File: src/rtl/md_frame_sequencer_if.sv
// Pixel-side bus of the motion-detection frame sequencer: run/motion inputs
// plus raster, ROI, per-frame count and alarm outputs.
interface md_frame_sequencer_if;
   logic        iENABLE;
   logic        iMOTION;
   logic        oRead;
   logic [10:0] oX;
   logic [9:0]  oY;
   logic        oROI;
   logic        oFRAME_START;
   logic [18:0] oMOTION_CNT;
   logic        oCNT_VLD;
   logic        oALARM;
   logic        oSPK;

   modport master (
      input  iENABLE, iMOTION,
      output oRead, oX, oY, oROI, oFRAME_START,
             oMOTION_CNT, oCNT_VLD, oALARM, oSPK
   );

   modport slave (
      output iENABLE, iMOTION,
      input  oRead, oX, oY, oROI, oFRAME_START,
             oMOTION_CNT, oCNT_VLD, oALARM, oSPK
   );
endinterface

File: src/rtl/md_frame_sequencer.sv
// Frame-level raster/ROI sequencer with per-frame hit counting and a held alarm.
// Optional speaker tone is built only when MD_SPEAKER_EN is defined.
module md_frame_sequencer #(
   parameter int H_ACTIVE    = 800,
   parameter int H_BLANK     = 256,
   parameter int V_ACTIVE    = 480,
   parameter int V_BLANK     = 45,
   parameter int ROI_X0      = 20,
   parameter int ROI_X1      = 780,
   parameter int ROI_Y0      = 20,
   parameter int ROI_Y1      = 460,
   parameter int DET_LAT     = 7,
   parameter int CNT_THRESH  = 64,
   parameter int HOLD_FRAMES = 30,
   parameter int TONE_DIV    = 2048
) (
   input  logic                 LCD_CTRL_CLK,
   input  logic                 iRST_N,
   md_frame_sequencer_if.master bus
);

   localparam logic [10:0] H_ACT_LAST = 11'(H_ACTIVE - 1);
   localparam logic [10:0] H_BLK_LAST = 11'(H_BLANK - 1);
   localparam logic [10:0] H_TOT_LAST = 11'(H_ACTIVE + H_BLANK - 1);
   localparam logic [9:0]  V_ACT_LAST = 10'(V_ACTIVE - 1);
   localparam logic [9:0]  V_BLK_LAST = 10'(V_BLANK - 1);
   localparam logic [10:0] EVAL_CYC   = 11'(DET_LAT + 1);
   localparam logic [10:0] ROI_X0_C   = 11'(ROI_X0);
   localparam logic [10:0] ROI_X1_C   = 11'(ROI_X1);
   localparam logic [9:0]  ROI_Y0_C   = 10'(ROI_Y0);
   localparam logic [9:0]  ROI_Y1_C   = 10'(ROI_Y1);
   localparam logic [18:0] THRESH     = 19'(CNT_THRESH);
   localparam logic [7:0]  HOLD_LOAD  = 8'(HOLD_FRAMES);

   typedef enum logic [1:0] {
      IDLE   = 2'd0,
      VBLANK = 2'd1,
      ACTIVE = 2'd2,
      HBLANK = 2'd3
   } seqState_t;

   seqState_t          state, stateNext;
   logic [10:0]        hCnt, hNext;
   logic [9:0]         vCnt, vNext;
   logic               evalArmed, evalArmedNext;
   logic               evalNow;
   logic               roiNext;
   logic [DET_LAT-1:0] roiPipe;
   logic               roiD;
   logic [18:0]        hitCnt;
   logic [7:0]         hold, holdNext;

   // hCnt counts cycles within the current line segment; vCnt is the blank
   // line index in VBLANK and the active row in ACTIVE/HBLANK.
   always_comb begin
      // NOTE: every signal written here gets a default first, so no latch is inferred.
      stateNext     = state;
      hNext         = hCnt;
      vNext         = vCnt;
      evalArmedNext = evalArmed;
      evalNow       = 1'b0;

      unique case (state)
         IDLE: begin
            if (bus.iENABLE) begin
               stateNext = VBLANK;
               hNext     = '0;
               vNext     = '0;
            end
         end

         VBLANK: begin
            evalNow = evalArmed && (vCnt == '0) && (hCnt == EVAL_CYC);
            if (evalNow) evalArmedNext = 1'b0;
            if (hCnt == H_TOT_LAST) begin
               hNext = '0;
               if (vCnt == V_BLK_LAST) begin
                  vNext     = '0;
                  stateNext = bus.iENABLE ? ACTIVE : IDLE;
               end else begin
                  vNext = vCnt + 10'd1;
               end
            end else begin
               hNext = hCnt + 11'd1;
            end
         end

         ACTIVE: begin
            if (hCnt == H_ACT_LAST) begin
               stateNext = HBLANK;
               hNext     = '0;
            end else begin
               hNext = hCnt + 11'd1;
            end
         end

         HBLANK: begin
            if (hCnt == H_BLK_LAST) begin
               hNext = '0;
               if (vCnt == V_ACT_LAST) begin
                  // Only a completed frame arms the evaluation in the next VBLANK.
                  stateNext     = VBLANK;
                  vNext         = '0;
                  evalArmedNext = 1'b1;
               end else begin
                  stateNext = ACTIVE;
                  vNext     = vCnt + 10'd1;
               end
            end else begin
               hNext = hCnt + 11'd1;
            end
         end

         default: stateNext = IDLE;
      endcase
   end

   assign roiNext = (stateNext == ACTIVE) &&
                    (hNext >= ROI_X0_C) && (hNext < ROI_X1_C) &&
                    (vNext >= ROI_Y0_C) && (vNext < ROI_Y1_C);

   assign roiD = roiPipe[DET_LAT-1];

   always_comb begin
      holdNext = hold;
      if (evalNow) begin
         if (hitCnt >= THRESH)  holdNext = HOLD_LOAD;
         else if (hold != '0)   holdNext = hold - 8'd1;
      end
   end

   // Outputs are loaded from next-state values so oX/oY/oROI/oFRAME_START
   // change on the same edge that raises oRead.
   always_ff @(posedge LCD_CTRL_CLK or negedge iRST_N) begin
      if (!iRST_N) begin
         state            <= IDLE;
         hCnt             <= '0;
         vCnt             <= '0;
         evalArmed        <= 1'b0;
         bus.oRead        <= 1'b0;
         bus.oX           <= '0;
         bus.oY           <= '0;
         bus.oROI         <= 1'b0;
         bus.oFRAME_START <= 1'b0;
      end else begin
         // NOTE: clocked state uses non-blocking assignments so every register samples pre-edge values.
         state            <= stateNext;
         hCnt             <= hNext;
         vCnt             <= vNext;
         evalArmed        <= evalArmedNext;
         bus.oRead        <= (stateNext == ACTIVE);
         bus.oROI         <= roiNext;
         bus.oFRAME_START <= (stateNext == ACTIVE) && (hNext == '0) && (vNext == '0);
         if (stateNext == ACTIVE) begin
            bus.oX <= hNext;
            bus.oY <= vNext;
         end
      end
   end

   // roiPipe[k] holds oROI from k+1 cycles ago, so roiD lines up with iMOTION.
   always_ff @(posedge LCD_CTRL_CLK or negedge iRST_N) begin
      if (!iRST_N) begin
         // NOTE: the ROI pipe is reset as well; stale taps would count phantom hits after a mid-frame reset.
         roiPipe <= '0;
      end else begin
         roiPipe[0] <= bus.oROI;
         for (int i = 1; i < DET_LAT; i++) roiPipe[i] <= roiPipe[i-1];
      end
   end

   always_ff @(posedge LCD_CTRL_CLK or negedge iRST_N) begin
      if (!iRST_N) begin
         hitCnt          <= '0;
         hold            <= '0;
         bus.oMOTION_CNT <= '0;
         bus.oCNT_VLD    <= 1'b0;
         bus.oALARM      <= 1'b0;
      end else begin
         bus.oCNT_VLD <= evalNow;
         hold         <= holdNext;
         bus.oALARM   <= (holdNext != '0);
         // A hit coinciding with evaluation is dropped along with the clear.
         if (evalNow) begin
            bus.oMOTION_CNT <= hitCnt;
            hitCnt          <= '0;
         end else if (roiD && bus.iMOTION) begin
            hitCnt <= hitCnt + 19'd1;
         end
      end
   end

`ifdef MD_SPEAKER_EN
   localparam int                TONE_W    = (TONE_DIV > 1) ? $clog2(TONE_DIV) : 1;
   localparam logic [TONE_W-1:0] TONE_LAST = TONE_W'(TONE_DIV - 1);

   logic [TONE_W-1:0] toneCnt;
   logic              tone;

   always_ff @(posedge LCD_CTRL_CLK or negedge iRST_N) begin
      if (!iRST_N) begin
         toneCnt <= '0;
         tone    <= 1'b0;
      end else if (toneCnt == TONE_LAST) begin
         toneCnt <= '0;
         tone    <= ~tone;
      end else begin
         toneCnt <= toneCnt + 1'b1;
      end
   end

   assign bus.oSPK = tone & bus.oALARM;
`else
   logic unusedToneCfg;
   assign unusedToneCfg = (TONE_DIV > 1);
   assign bus.oSPK      = 1'b0;
`endif

endmodule
File: src/flat_wrapper.sv
// flat-port wrapper written by rule: the top's interface ports become plain ports
module md_frame_sequencer_flat 
#(
   parameter int H_ACTIVE    = 800,
   parameter int H_BLANK     = 256,
   parameter int V_ACTIVE    = 480,
   parameter int V_BLANK     = 45,
   parameter int ROI_X0      = 20,
   parameter int ROI_X1      = 780,
   parameter int ROI_Y0      = 20,
   parameter int ROI_Y1      = 460,
   parameter int DET_LAT     = 7,
   parameter int CNT_THRESH  = 64,
   parameter int HOLD_FRAMES = 30,
   parameter int TONE_DIV    = 2048
)
  (LCD_CTRL_CLK, iRST_N, bus_iENABLE, bus_iMOTION, bus_oRead, bus_oX, bus_oY, bus_oROI, bus_oFRAME_START, bus_oMOTION_CNT, bus_oCNT_VLD, bus_oALARM, bus_oSPK);
  md_frame_sequencer_if bus_i ();
  input  logic LCD_CTRL_CLK;
  input  logic iRST_N;
  input wire logic [$bits(bus_i.iENABLE)-1:0] bus_iENABLE;
  input wire logic [$bits(bus_i.iMOTION)-1:0] bus_iMOTION;
  output wire logic [$bits(bus_i.oRead)-1:0] bus_oRead;
  output wire logic [$bits(bus_i.oX)-1:0] bus_oX;
  output wire logic [$bits(bus_i.oY)-1:0] bus_oY;
  output wire logic [$bits(bus_i.oROI)-1:0] bus_oROI;
  output wire logic [$bits(bus_i.oFRAME_START)-1:0] bus_oFRAME_START;
  output wire logic [$bits(bus_i.oMOTION_CNT)-1:0] bus_oMOTION_CNT;
  output wire logic [$bits(bus_i.oCNT_VLD)-1:0] bus_oCNT_VLD;
  output wire logic [$bits(bus_i.oALARM)-1:0] bus_oALARM;
  output wire logic [$bits(bus_i.oSPK)-1:0] bus_oSPK;
  assign bus_i.iENABLE = bus_iENABLE;
  assign bus_i.iMOTION = bus_iMOTION;
  assign bus_oRead = bus_i.oRead;
  assign bus_oX = bus_i.oX;
  assign bus_oY = bus_i.oY;
  assign bus_oROI = bus_i.oROI;
  assign bus_oFRAME_START = bus_i.oFRAME_START;
  assign bus_oMOTION_CNT = bus_i.oMOTION_CNT;
  assign bus_oCNT_VLD = bus_i.oCNT_VLD;
  assign bus_oALARM = bus_i.oALARM;
  assign bus_oSPK = bus_i.oSPK;
  md_frame_sequencer #(.H_ACTIVE(H_ACTIVE), .H_BLANK(H_BLANK), .V_ACTIVE(V_ACTIVE), .V_BLANK(V_BLANK), .ROI_X0(ROI_X0), .ROI_X1(ROI_X1), .ROI_Y0(ROI_Y0), .ROI_Y1(ROI_Y1), .DET_LAT(DET_LAT), .CNT_THRESH(CNT_THRESH), .HOLD_FRAMES(HOLD_FRAMES), .TONE_DIV(TONE_DIV)) u_core (.LCD_CTRL_CLK(LCD_CTRL_CLK), .iRST_N(iRST_N), .bus(bus_i));
endmodule
File: config.mk
export PLATFORM = ihp-sg13g2
export DESIGN_NAME = md_frame_sequencer_flat
export DESIGN_NICKNAME = d
export VERILOG_FILES = /design/src/rtl/md_frame_sequencer_if.sv /design/src/rtl/md_frame_sequencer.sv /design/src/flat_wrapper.sv
export SDC_FILE = /design/constraint.sdc
export NUM_CORES = 1
export LEC_CHECK = 0
export ABC_AREA = 1
export BUFFER_PORTS_ARGS = -buffer_cell sg13g2_buf_4
export CORE_MARGIN = 25
export CORE_UTILIZATION = 43
export DETAILED_ROUTE_END_ITERATION = 8
export PLACE_DENSITY = 0.71
export SETUP_SLACK_MARGIN = 0.05
export SLEW_MARGIN = 20
export SYNTH_ARGS = -nofsm -noshare
export SYNTH_HDL_FRONTEND = slang
export SYNTH_SLANG_ARGS = --single-unit
File: constraint.sdc
create_clock -name LCD_CTRL_CLK -period 4.2 [get_ports LCD_CTRL_CLK]
set_input_delay 0.63 -clock LCD_CTRL_CLK [delete_from_list [all_inputs] [get_ports LCD_CTRL_CLK]]
set_output_delay 0.63 -clock LCD_CTRL_CLK [all_outputs]
set_load 0.02 [all_outputs]
==> results of run 1 <==
## where the power goes
part,switching (W),internal [W]
Clock,0.000289,0.000576
Sequential,0.000000464,0.00131
Combinational,0.0000151,0.00000469
Total,0.000305,0.00189
## cell families after synthesis
kind of cell | Yosys count | share of synthesized area [%]
simple gates | 289 | 26.5
flops | 103 | 56.6
buf+inv | 89 | 5.76
compound gates | 70 | 7.18
mux | 14 | 2.87
xor+xnor | 6 | 0.977
other cells | 1 | 0.0814
## stage by stage
step / instance area, µm² / worst slack (ps) / utilization, %
detailed placement: 9740 / 1980 / 48.5
global route: 10500 / 2030 / 52.5
CTS: 10500 / 2210 / 52.5
finish: 10500 / 2200 / 52.5
floorplan: 8920 / 2340 / -
global placement: 9740 / 2120 / 48.5
## registers in the layout, summed over array words and instances, names as in the netlist, 7 cells and up
name	flops
u_core.bus.oX	11
u_core.bus.oMOTION_CNT	19
u_core.hold	8
u_core.roiPipe	7
u_core.hitCnt	19
u_core.vCnt	10
u_core.bus.oY	10
u_core.hCnt	11
## how the worst min path moves through the flow
stage                                 from                     endpoint  slack [ps]  cells past startpoint
2_1_floorplan  u_core.roiPipe[0]$_DFF_PN0_  u_core.roiPipe[1]$_DFF_PN0_         180                      0
3_3_place_gp   u_core.roiPipe[5]$_DFF_PN0_  u_core.roiPipe[6]$_DFF_PN0_         180                      0
3_5_place_dp   u_core.roiPipe[4]$_DFF_PN0_  u_core.roiPipe[5]$_DFF_PN0_         180                      0
4_1_cts        u_core.roiPipe[2]$_DFF_PN0_  u_core.roiPipe[3]$_DFF_PN0_         190                      0
5_1_grt        u_core.roiPipe[0]$_DFF_PN0_  u_core.roiPipe[1]$_DFF_PN0_         200                      0
6_report       u_core.roiPipe[4]$_DFF_PN0_  u_core.roiPipe[5]$_DFF_PN0_         190                      0
## layout make-up
cell class	instances	area (µm²)
Fill cell	1114	9540
Sequential cell	103	5050
Multi-Input combinational cell	379	3350
Timing Repair Buffer	78	914
Clock buffer	17	749
Inverter	77	419
Clock inverter	9	49.0
Tie cell	1	7.26
## metal layers
layer | track usage, % | share of wire (%)
Metal4 | 0.300 | 4.6
Metal5 | 0 | 0
Metal2 | 14.4 | 50
Metal3 | 9.17 | 45
## cells in the final DEF, fill, tap and decap left out, drive strengths merged
master	count
a21oi	33
a22oi	3
and2	2
and3	2
buf	95
dfrbpq	103
inv	86
mux2	14
nand2	105
nand2b	9
nand3	25
nand3b	1
nand4	6
nor2	87
nor2b	10
nor3	36
nor4	5
o21ai	34
or2	1
tielo	1
xnor2	6
==> results.txt, run 1 <==
- Static timing analysis puts the maximum clock frequency at 500 MHz.
* Endpoint required time on the critical path: 4380 ps
* Worst reg2reg path startpoint: u_core.hCnt[3]$_DFF_PN0_
- Peak fanout along the critical path: 8
- Of all cell types, the one taking the most synthesized area is dfrbpq_1.
- Die ar.: 37600 µm²
- Violations in the final reports: fanout limit
- Buffers placed on the I/O ports in this run total 48.
- Setup violations remaining at the end of the flow were counted as 0.
- Global-route wire length before repair: 25300 µm
- Clock tree from TritonCTS: built
- In this run, the number of DRC markers left after iteration 0 of detailed routing was 247.
* Clock latency on the worst-skew pair: 300 ps
* Number of max-fanout violations in the final report: 1
- Worst Clk Skew: 4.31 ps
* Hold/Removal Path Class: flop to flop
- Clock-pin slew was measured on the worst setup and hold paths at 30 ps.
* H-tree level count: 4
- After technology mapping, the gate count stands at 572.
- Among cell families on the critical path, the largest total delay comes from simple AND/OR/NAND/NOR gates.
* Leakage power summed over all cells: 664 nW
- Detailed routing inserted a total of 4010 vias.
- The slowest stage of the critical path belongs to the cell nand3_1.
- Vias in the first global route: 4082
- Area growth from synthesis to layout: 18.2%
* Worst hold-check slack: 192 ps
- The final layout contains 661 nets.
- Post-detailed-route wirelength per cell: 23.2 µm
- Total global routing overflow: 0
- Wire length on Metal2: 7740 µm
* Power density of the placed cells: 208 nW/µm²
- Count of nets left with antenna violations after detail routing: 0
- Placeable core region: 20100 µm²
- Min Clock Period, post-route: 2000 ps
- I/O pins: 50
- Detailed routing placed a total of 715 µm of wire on Metal4.
* Final Cycle Share: 47.6%
- The number of antenna diodes in the final layout is 0.
* Global-route total usage across every layer: 5.82%
- In this run the clock root is driven by a buf_8.
- Overall power of the completed layout: 0.00219 W
- Post-placement cell count: 638
* Height of the die: 194 µm
* Worst EP arrival: 2180 ps
- Timing endpoint of the critical path: u_core.bus.oX[1]$_DFFE_PN0P_
- Number of storage elements in the synthesis netlist: 103
- Once the floorplan was initialized, standard cells occupied 44.4% of the core.
- Adding up every negative setup slack in the final design gives 0 ps.
- Setup repair after global routing left no endpoint under its margin.
- Mean instance size in the synthesized netlist: 15.6 µm²
- Number of setup buffers added after CTS: 0
* CTS Buf Count: 17
- VDD sags by at most 4.76 mV.
- For this run, the slowest stage of the critical path takes 240 ps.
* Synthesized cell area: 8920 µm²
- Tracing the worst setup path back leads to its startpoint at u_core.hCnt[3]$_DFF_PN0_.
* Max Cap Violations: 0
* Most frequently used flop master after synthesis: dfrbpq_1
- Yosys instantiated no cell more often than dfrbpq_1.
- Reg2Reg Setup Slack: 2200 ps
* Number of cells traversed by the worst register-to-register path: 10
* Worst setup SP type: flop
* Horizontal die dimension: 194 µm
- For this run, the number of Yosys warnings is 1.
- Summed over all nets, the half-perimeter wirelength after detailed placement is 12100 µm.
- Wires add up to 15400 µm.
- Hold repair after CTS inserted 0 buffers.
* Number of cells in the finished layout apart from fillers: 664
- The count of final max-slew check failures is 0.
- Worst slew margin: 86.0%
- Counting along the longest clock path gives a buffer depth of 2.
* Slew at the pin closest to its max-slew limit: 350 ps
- Drt pass-1 iters: 4
* Sum of buffers and inverters on the critical path: 2
- Maximum number of pins on one net before global-route repair: 17
* Worst r2r dst: u_core.bus.oX[1]$_DFFE_PN0P_
- Using the TritonRoute via totals, the vias-per-cell ratio works out to 6.04.
- The critical path crosses 10 cells after its start point.
- The design received a total of 0 well taps at floorplan.
- Number of hold violations in the final report: 0
* Post-route DRC violation count: 0
- At the end of routability-driven placement, the weighted congestion stood at 0.488.
* Initial antenna violation count: 0
* Crit path kind: flop to flop
- Fraction of post-synthesis cell area in the top cell type by area: 56.6%
- The critical path goes through nand3_1 -> nor3_2 -> nand3_1 -> nand2_2 -> nand2_2 -> nand2b_1 -> nor2_2 -> buf_1 -> buf_1 -> mux2_1.
- When the netlist entered floorplanning its net count stood at 576.
- Synthesis instantiated 27 different standard cells from the library.
* Number of cell rows: 37
- Outcome: finished with violations
* Sequential element share of the synthesized area: 56.6%
- Num Clock Sinks: 103
* Gates resized, CTS repair: 0
- In the final layout, the share of cells above drive strength 1 is 11.9%.
* Largest cells by area after synthesis: dfrbpq_1 57%, nand2_1 8.1%, nor2_1 6.8%
- STA classifies the critical path endpoint as a flop.
* Commonest cells in the synthesized netlist: 103 x dfrbpq_1, 100 x nand2_1, 84 x nor2_1, 77 x inv_1, 34 x o21ai_1
- Detailed-routed wire length on Metal3: 6970 µm
Note: power is estimated with default switching activity, not from simulation.
==> run 2: changes to the inputs <==
Settings changed: PLACE_DENSITY 0.71 to 0.73.
Clock period 4.2 ns to 1.8 ns, I/O delays scaled along.
==> run 2 against run 1 <==
  * Register-to-register slack worse by 2100 ps
  * Global-route usage increased by 0.11 points
  * Largest cell class unchanged
  * Wire length up 6.0%
  * Sequential cell count unchanged
  * Sequential power up 130%
  * Cell count up 4.7%
  * Cell area is 3.1% higher
  * Critical path type unchanged
  * Critical path depth is 5 higher
  * The run still ends with fanout limit unresolved
  * Worst setup slack got worse by 2100 ps
  * Power is 130% higher
==> results.txt, run 2 (synthesized netlist as in run 1, its figures left out) <==
- Outcome: finished with violations
* Violations in the final reports: fanout limit
* Detail Route Metal4 WL: 782 µm
* Pins Over Slew Limit: 0
- After the first detailed-routing iteration, the DRC count stood at 310.
* Start point of the worst hold path: bus_iMOTION
- Summed over all failing endpoints, the final setup total negative slack is 0 ps.
- Combined area of the multi-input logic cells: 3410 µm²
* Post-route DRC violation count: 0
- Height of the die: 194 µm
- The min-delay analysis places its worst path in the category input port to flop.
* Number of cell rows: 37
* Placeable core region: 20100 µm²
* Number of fillers in the final layout: 1086
- Detailed placement ended at an HPWL of 12500 µm.
- For hold timing, the worst endpoint is u_core.hitCnt[0]$_DFFE_PN0P_.
* Commonest cells after routing, fill and taps aside: 100 x dfrbpq_1, 95 x nand2_1, 84 x inv_1, 82 x nor2_1, 54 x buf_1
* Number of cells traversed by the worst register-to-register path: 15
- Number of inserted diodes: 0
* Leakage power summed over all cells: 646 nW
- The clock period could shrink to 1680 ps.
- Clock latency on the worst-skew pair: 290 ps
- The floorplan step defined a die boundary enclosing 37600 µm².
* Drt pass-1 iters: 4
- At the end of the flow the core is filled with cells to 54.1%.
- Pin placement for this block handled 50 I/O pins.
- The initial antenna violation count came to 0.
* Worst hold-check slack: 187 ps
- For this block, the routed nets add up to 16300 µm of wire.
- Share of layout cells above drive strength 1: 15.0%
- The area growth from synthesis to layout is 21.9%.
* Number of cells traversed by the worst hold path: 3
* Max Cap Violations: 0
* Worst reg2reg path startpoint: u_core.hCnt[3]$_DFF_PN0_
- During placement, the flow inserted port buffers numbering 48.
- Detailed-routed wire length on Metal3: 7080 µm
- CTS Buf Count: 17
* Starting density of the core: 44.4%
- The tree is rooted in a buf_8.
* Pre-CTS setup slack: 72.8 ps
* Leading cell type in the layout, fill and taps excluded: dfrbpq_1
- Crit path kind: flop to flop
- Global-route wire length before repair: 25900 µm
- STA classifies the critical path startpoint as a flop.
* Reg2Reg Setup Slack: 120 ps
- Final setup margin: 125 ps
* Post-detailed-route wirelength per cell: 23.5 µm
- Setup violations remaining at the end of the flow were counted as 0.
- Wire length on Metal2: 8480 µm
- Endpoint required time on the critical path: 1960 ps
* Number of vias per cell after detailed routing: 6.04
- Final nets: 692
- The final hold violation count came to 0.
- The die is 194 µm wide.
* Highest Clock Rate: 597 MHz
* Total global routing overflow: 0
- The detail route stage leaves a number of antenna-violating nets equal to 0.
- Number of buffers between clock root and the deepest sink: 2
- In the final layout, flip-flops and latches occupy 5050 µm².
* Clock tree from TritonCTS: built
* Slew at the pin closest to its max-slew limit: 446 ps
- Global routing consumed, over all layers together, 5.93% of the routing resources.
* Overall power of the completed layout: 0.00513 W
* Endpoint kind of the worst setup timing path: flop
- Weighted congestion reported at the end of routability-driven placement: 0.482
- Worst EP arrival: 1840 ps
- Worst r2r dst: u_core.bus.oROI$_DFF_PN0_
* Peak fanout along the critical path: 5
* Num Clock Sinks: 103
* Clock transition at path regs: 30 ps
* Power density of the placed cells: 472 nW/µm²
- In this run the tightest slew margin relative to its limit is 82.2%.
- Entering global routing, the biggest net connects 17 pins.
- In this run the number of H-tree levels came out at 4.
- The flow inserted 0 tap cells.
- Number of max-fanout violations in the final report: 1
- The number of global-route vias before repair is 4165.
- After clock tree synthesis, the flow added hold-fix buffers numbering 0.
- Largest registers: u_core.bus.oMOTION_CNT (19), u_core.hitCnt (19)
- VDD sags by at most 10.2 mV.
* Final Cycle Share: 93.1%
* Unrepaired setup endpoints after global routing: yes
* Worst Clk Skew: 3.66 ps
- Vias post-DR: 4196
[run 2: timing repair]
action,in CTS,in global routing
setup buffers,2,11
setup endpoints to repair,8,42
gates cloned,0,0
pin swaps,0,8
resized for setup,0,20
[run 2: report_power, final]
part           internal, W  switching, W
sequential         0.00305    0.00000127
clock              0.00134      0.000681
combinational    0.0000120     0.0000372
total              0.00440      0.000720
[run 2: worst max-delay path by stage]
stage,from,end,slack (ps),depth (start not counted)
global route,u_core.hCnt[3]$_DFF_PN0_,u_core.bus.oROI$_DFF_PN0_,-40,15
CTS,u_core.hCnt[3]$_DFF_PN0_,u_core.bus.oX[5]$_DFFE_PN0P_,60,10
finish,u_core.hCnt[3]$_DFF_PN0_,u_core.bus.oROI$_DFF_PN0_,120,15
detailed placement,u_core.hCnt[3]$_DFF_PN0_,u_core.bus.oX[5]$_DFFE_PN0P_,70,10
floorplan,bus_iMOTION,u_core.hitCnt[18]$_DFFE_PN0P_,300,9
global placement,bus_iMOTION,u_core.hitCnt[18]$_DFFE_PN0P_,140,10
[run 2: area by class of cell]
cell class	count	share of cell area, %
tie	1	0.0668
clock inverter	9	0.451
multi-input combinational	379	31.4
clock buffer	17	6.90
sequential	103	46.5
inverter	77	3.89
timing repair buffer	109	10.8
[run 2: stage by stage]
| stage | instances | cell area, µm² |
|---|---|---|
| final | 695 | 10900 |
| after floorplan | 572 | 8920 |
| after global routing | 695 | 10900 |
| after global placement | 656 | 9890 |
| after detailed placement | 656 | 9890 |
| after CTS | 684 | 10700 |
[run 2: worst max-delay path, cell delays in order, from the launching register on]
cell and delay (ps):
dfrbpq_2 210, nand3_1 170, nor2_2 90, nand3_1 90
buf_4 100, nand3_1 50, nand2_2 100, nor2_2 130
buf_1 100, nor2_1 30, nor2_1 120, buf_1 120
nor3_1 60, nand2_1 40, nand2_1 50, nor2b_1 80
[run 2: per-layer routing]
metal	share of wire, %	global-route usage (%)	vias up
Metal1	-	-	2156
Metal2	52	15.1	1888
Metal3	43	9.13	152
Metal4	4.8	0.180	0
Metal5	0	0	-
==> run 3: changes to the inputs <==
Settings changed: RECOVER_POWER set to 25.
==> run 3 against run 2 <==
  * The run still ends with fanout limit unresolved
  * Die area stayed put
  * Cell area is essentially flat
  * Sequential power barely moved
  * Global-route usage is the same
  * Clock-buffer cell count is the same
  * Sequential share of layout area is essentially flat
  * Wire length about the same
  * Worst hold slack about the same
  * Non-clock buffer count unchanged
  * Cell count is the same
==> results.txt, run 3 (synthesized netlist as in run 1, its figures left out) <==
- Violations in the final reports: fanout limit
* Drt pass-1 iters: 4
- The initial antenna violation count was 0.
- Crit path kind: flop to flop
* Post-detailed-route wirelength per cell: 23.5 µm
* Number of buffers inserted by port buffering: 48
- Start point of the worst hold path: bus_iMOTION
* Vias in the first global route: 4165
- For the pin with the worst max-slew slack, the measured transition is 446 ps.
- Leakage power summed over all cells: 646 nW
* Number of vias per cell after detailed routing: 6.04
* Num Clock Sinks: 103
* Category of cells accounting for the largest share of critical-path delay: simple AND/OR/NAND/NOR gates
- For the worst setup path, the data required time is 1960 ps.
- The worst path meets setup with 125 ps of slack.
- Maximum number of pins on one net before global-route repair: 17
- Number of cell rows: 37
* Cell with the largest stage delay on the worst path: dfrbpq_2
- The placed instances occupy a cell area of 9890 µm².
- The largest single stage delay on the critical path is 210 ps.
* I/O pins: 50
- Pins Over Slew Limit: 0
- Worst slew margin: 82.2%
* Placeable core region: 20100 µm²
- Worst setup SP type: flop
* Total global routing overflow: 0
- In this run the remaining antenna-violating nets after routing total 0.
- Counting cells, the worst reg-to-reg path comes to 15.
* Post-route DRC violation count: 0
- Starting density of the core: 44.4%
- Unrepaired setup endpoints after global routing: yes
- Peak fanout along the critical path: 5
- The max-fanout violation count is 1.
- CTS placed an instance of buf_8 at the clock tree root.
- Final Cycle Share: 93.1%
- TAP cells: 0
- The clock period could shrink to 1680 ps.
* Overall power of the completed layout: 0.00512 W
- The largest registers in the layout are u_core.bus.oMOTION_CNT (19), u_core.hitCnt (19).
* Number of inserted diodes: 0
- Most numerous cell on the critical path: nand3_1
* Hpwl dp: 12500 µm
* Global-route total usage across every layer: 5.93%
- Summed over all layers, the routed wires come to 16300 µm.
* Vias post-DR: 4201
* H-tree level count: 4
- The final layout contains 692 nets.
- Pre-CTS setup slack: 72.8 ps
- Detail Route Metal4 WL: 782 µm
- Clock tree from TritonCTS: built
* Number of hold violations in the final report: 0
- Setup violations remaining at the end of the flow were counted as 0.
- Stages on worst setup path: 15
- Worst reg2reg path startpoint: u_core.hCnt[3]$_DFF_PN0_
- For this block, wires on Metal2 add up to 8480 µm.
- Die ar.: 37600 µm²
- Hold/Removal Path Class: input port to flop
- Leading cell type in the layout, fill and taps excluded: dfrbpq_1
- The post-route netlist has 14.8% of its cells at a drive strength greater than 1.
- Area of all placed cells without fillers: 10900 µm²
- Based on the critical path, the design can be clocked at up to 597 MHz.
- Power density of the placed cells: 472 nW/µm²
- After filler insertion, the fill cell instance count of the layout stands at 1086.
* Endpoint kind of the worst setup timing path: flop
* Horizontal die dimension: 194 µm
* Outcome: finished with violations
- Commonest cells after routing, fill and taps aside: 100 x dfrbpq_1, 95 x nand2_1, 84 x inv_1, 82 x nor2_1, 55 x buf_1
* Max Cap Violations: 0
- Starting DRT DRC Count: 310
* Worst vdd ir: 10.2 mV
* Number of cells traversed by the worst hold path: 3
- Global-route wire length before repair: 25900 µm
* Util after Layout: 54.1%
* Worst EP arrival: 1840 ps
- Worst Clk Skew: 3.66 ps
- Number of buffers between clock root and the deepest sink: 2
- The floorplan step set the die height to 194 µm.
* Area growth from synthesis to layout: 21.8%
- TritonCTS created 17 clock buffers.
* Detailed-routed wire length on Metal3: 7080 µm
- Cells traversed along the worst timing path: nand3_1 -> nor2_2 -> nand3_1 -> buf_4 -> nand3_1 -> nand2_2 -> nor2_2 -> buf_1 -> nor2_1 -> nor2_1 -> buf_1 -> nor3_1 -> nand2_1 -> nand2_1 -> nor2b_1
- Source of the critical timing path: u_core.hCnt[3]$_DFF_PN0_
- Routability-driven placement finished with a final weighted congestion of 0.482.
- After clock tree synthesis, the clock-pin slew on the worst setup and hold paths is 30 ps.
- Clock latency on the worst-skew pair: 290 ps
- Together, buffers and inverters on the worst path number 3.
-- run 3: cell count changes in the layout (fill, tap and decap cells not counted) --
cell	change
buf_1	+1
buf_4	-1
-- run 3: worst reg2reg max path, stage delays in order, from the launching register on --
cell      delay [ps]
dfrbpq_2         210
nand3_1          170
nor2_2            90
nand3_1           90
buf_4            100
nand3_1           50
nand2_2          100
nor2_2           130
buf_1            100
nor2_1            30
nor2_1           120
buf_1            120
nor3_1            60
nand2_1           40
nand2_1           50
nor2b_1           80
-- run 3: power by group --
part / internal, W / switching (W)
clock: 0.00134 / 0.000681
sequential: 0.00305 / 0.00000127
combinational: 0.0000112 / 0.0000371
-- run 3: worst paths after layout --
check / to / slack, ps
max reg2reg: u_core.bus.oROI$_DFF_PN0_ / 120
max: u_core.bus.oROI$_DFF_PN0_ / 120
min in group asynchronous: u_core.bus.oX[6]$_DFFE_PN0P_ / 460
max in group asynchronous: u_core.roiPipe[6]$_DFF_PN0_ / 960
min: u_core.hitCnt[0]$_DFFE_PN0P_ / 190
min reg2reg: u_core.roiPipe[1]$_DFF_PN0_ / 190
-- run 3: repair_timing --
| item | CTS | global route |
|---|---|---|
| setup buffers | 2 | 11 |
| resized for setup | 0 | 20 |
| setup endpoints to repair | 8 | 42 |
| hold buffers | 0 | 0 |
| pin swaps | 0 | 8 |
| gates cloned | 0 | 0 |
-- run 3: through the flow --
stage / TNS [ps] / hold slack, ps / std cells
floorplan: 0 / 184 / 572
global placement: 0 / 184 / 656
detailed placement: 0 / 186 / 656
CTS: 0 / 167 / 684
global route: -47.0 / 196 / 695
finish: 0 / 187 / 695
-- run 3: final cells by class --
type	count	area (µm²)	area share (%)
tie cells	1	7.26	0.0668
repair buffers	109	1170	10.8
inverters	77	423	3.89
clock inverters	9	49.0	0.451
multi-input cells	379	3410	31.4
clock buffers	17	749	6.90
flip-flops and latches	103	5050	46.5
-- run 3: routing by layer --
| metal | track usage [%] | part of all wire [%] | up-vias |
|---|---|---|---|
| Metal2 | 15.1 | 52 | 1893 |
| Metal3 | 9.13 | 43 | 152 |
| Metal4 | 0.180 | 4.8 | 0 |
| Metal5 | 0 | 0 | - |
| Metal1 | - | - | 2156 |
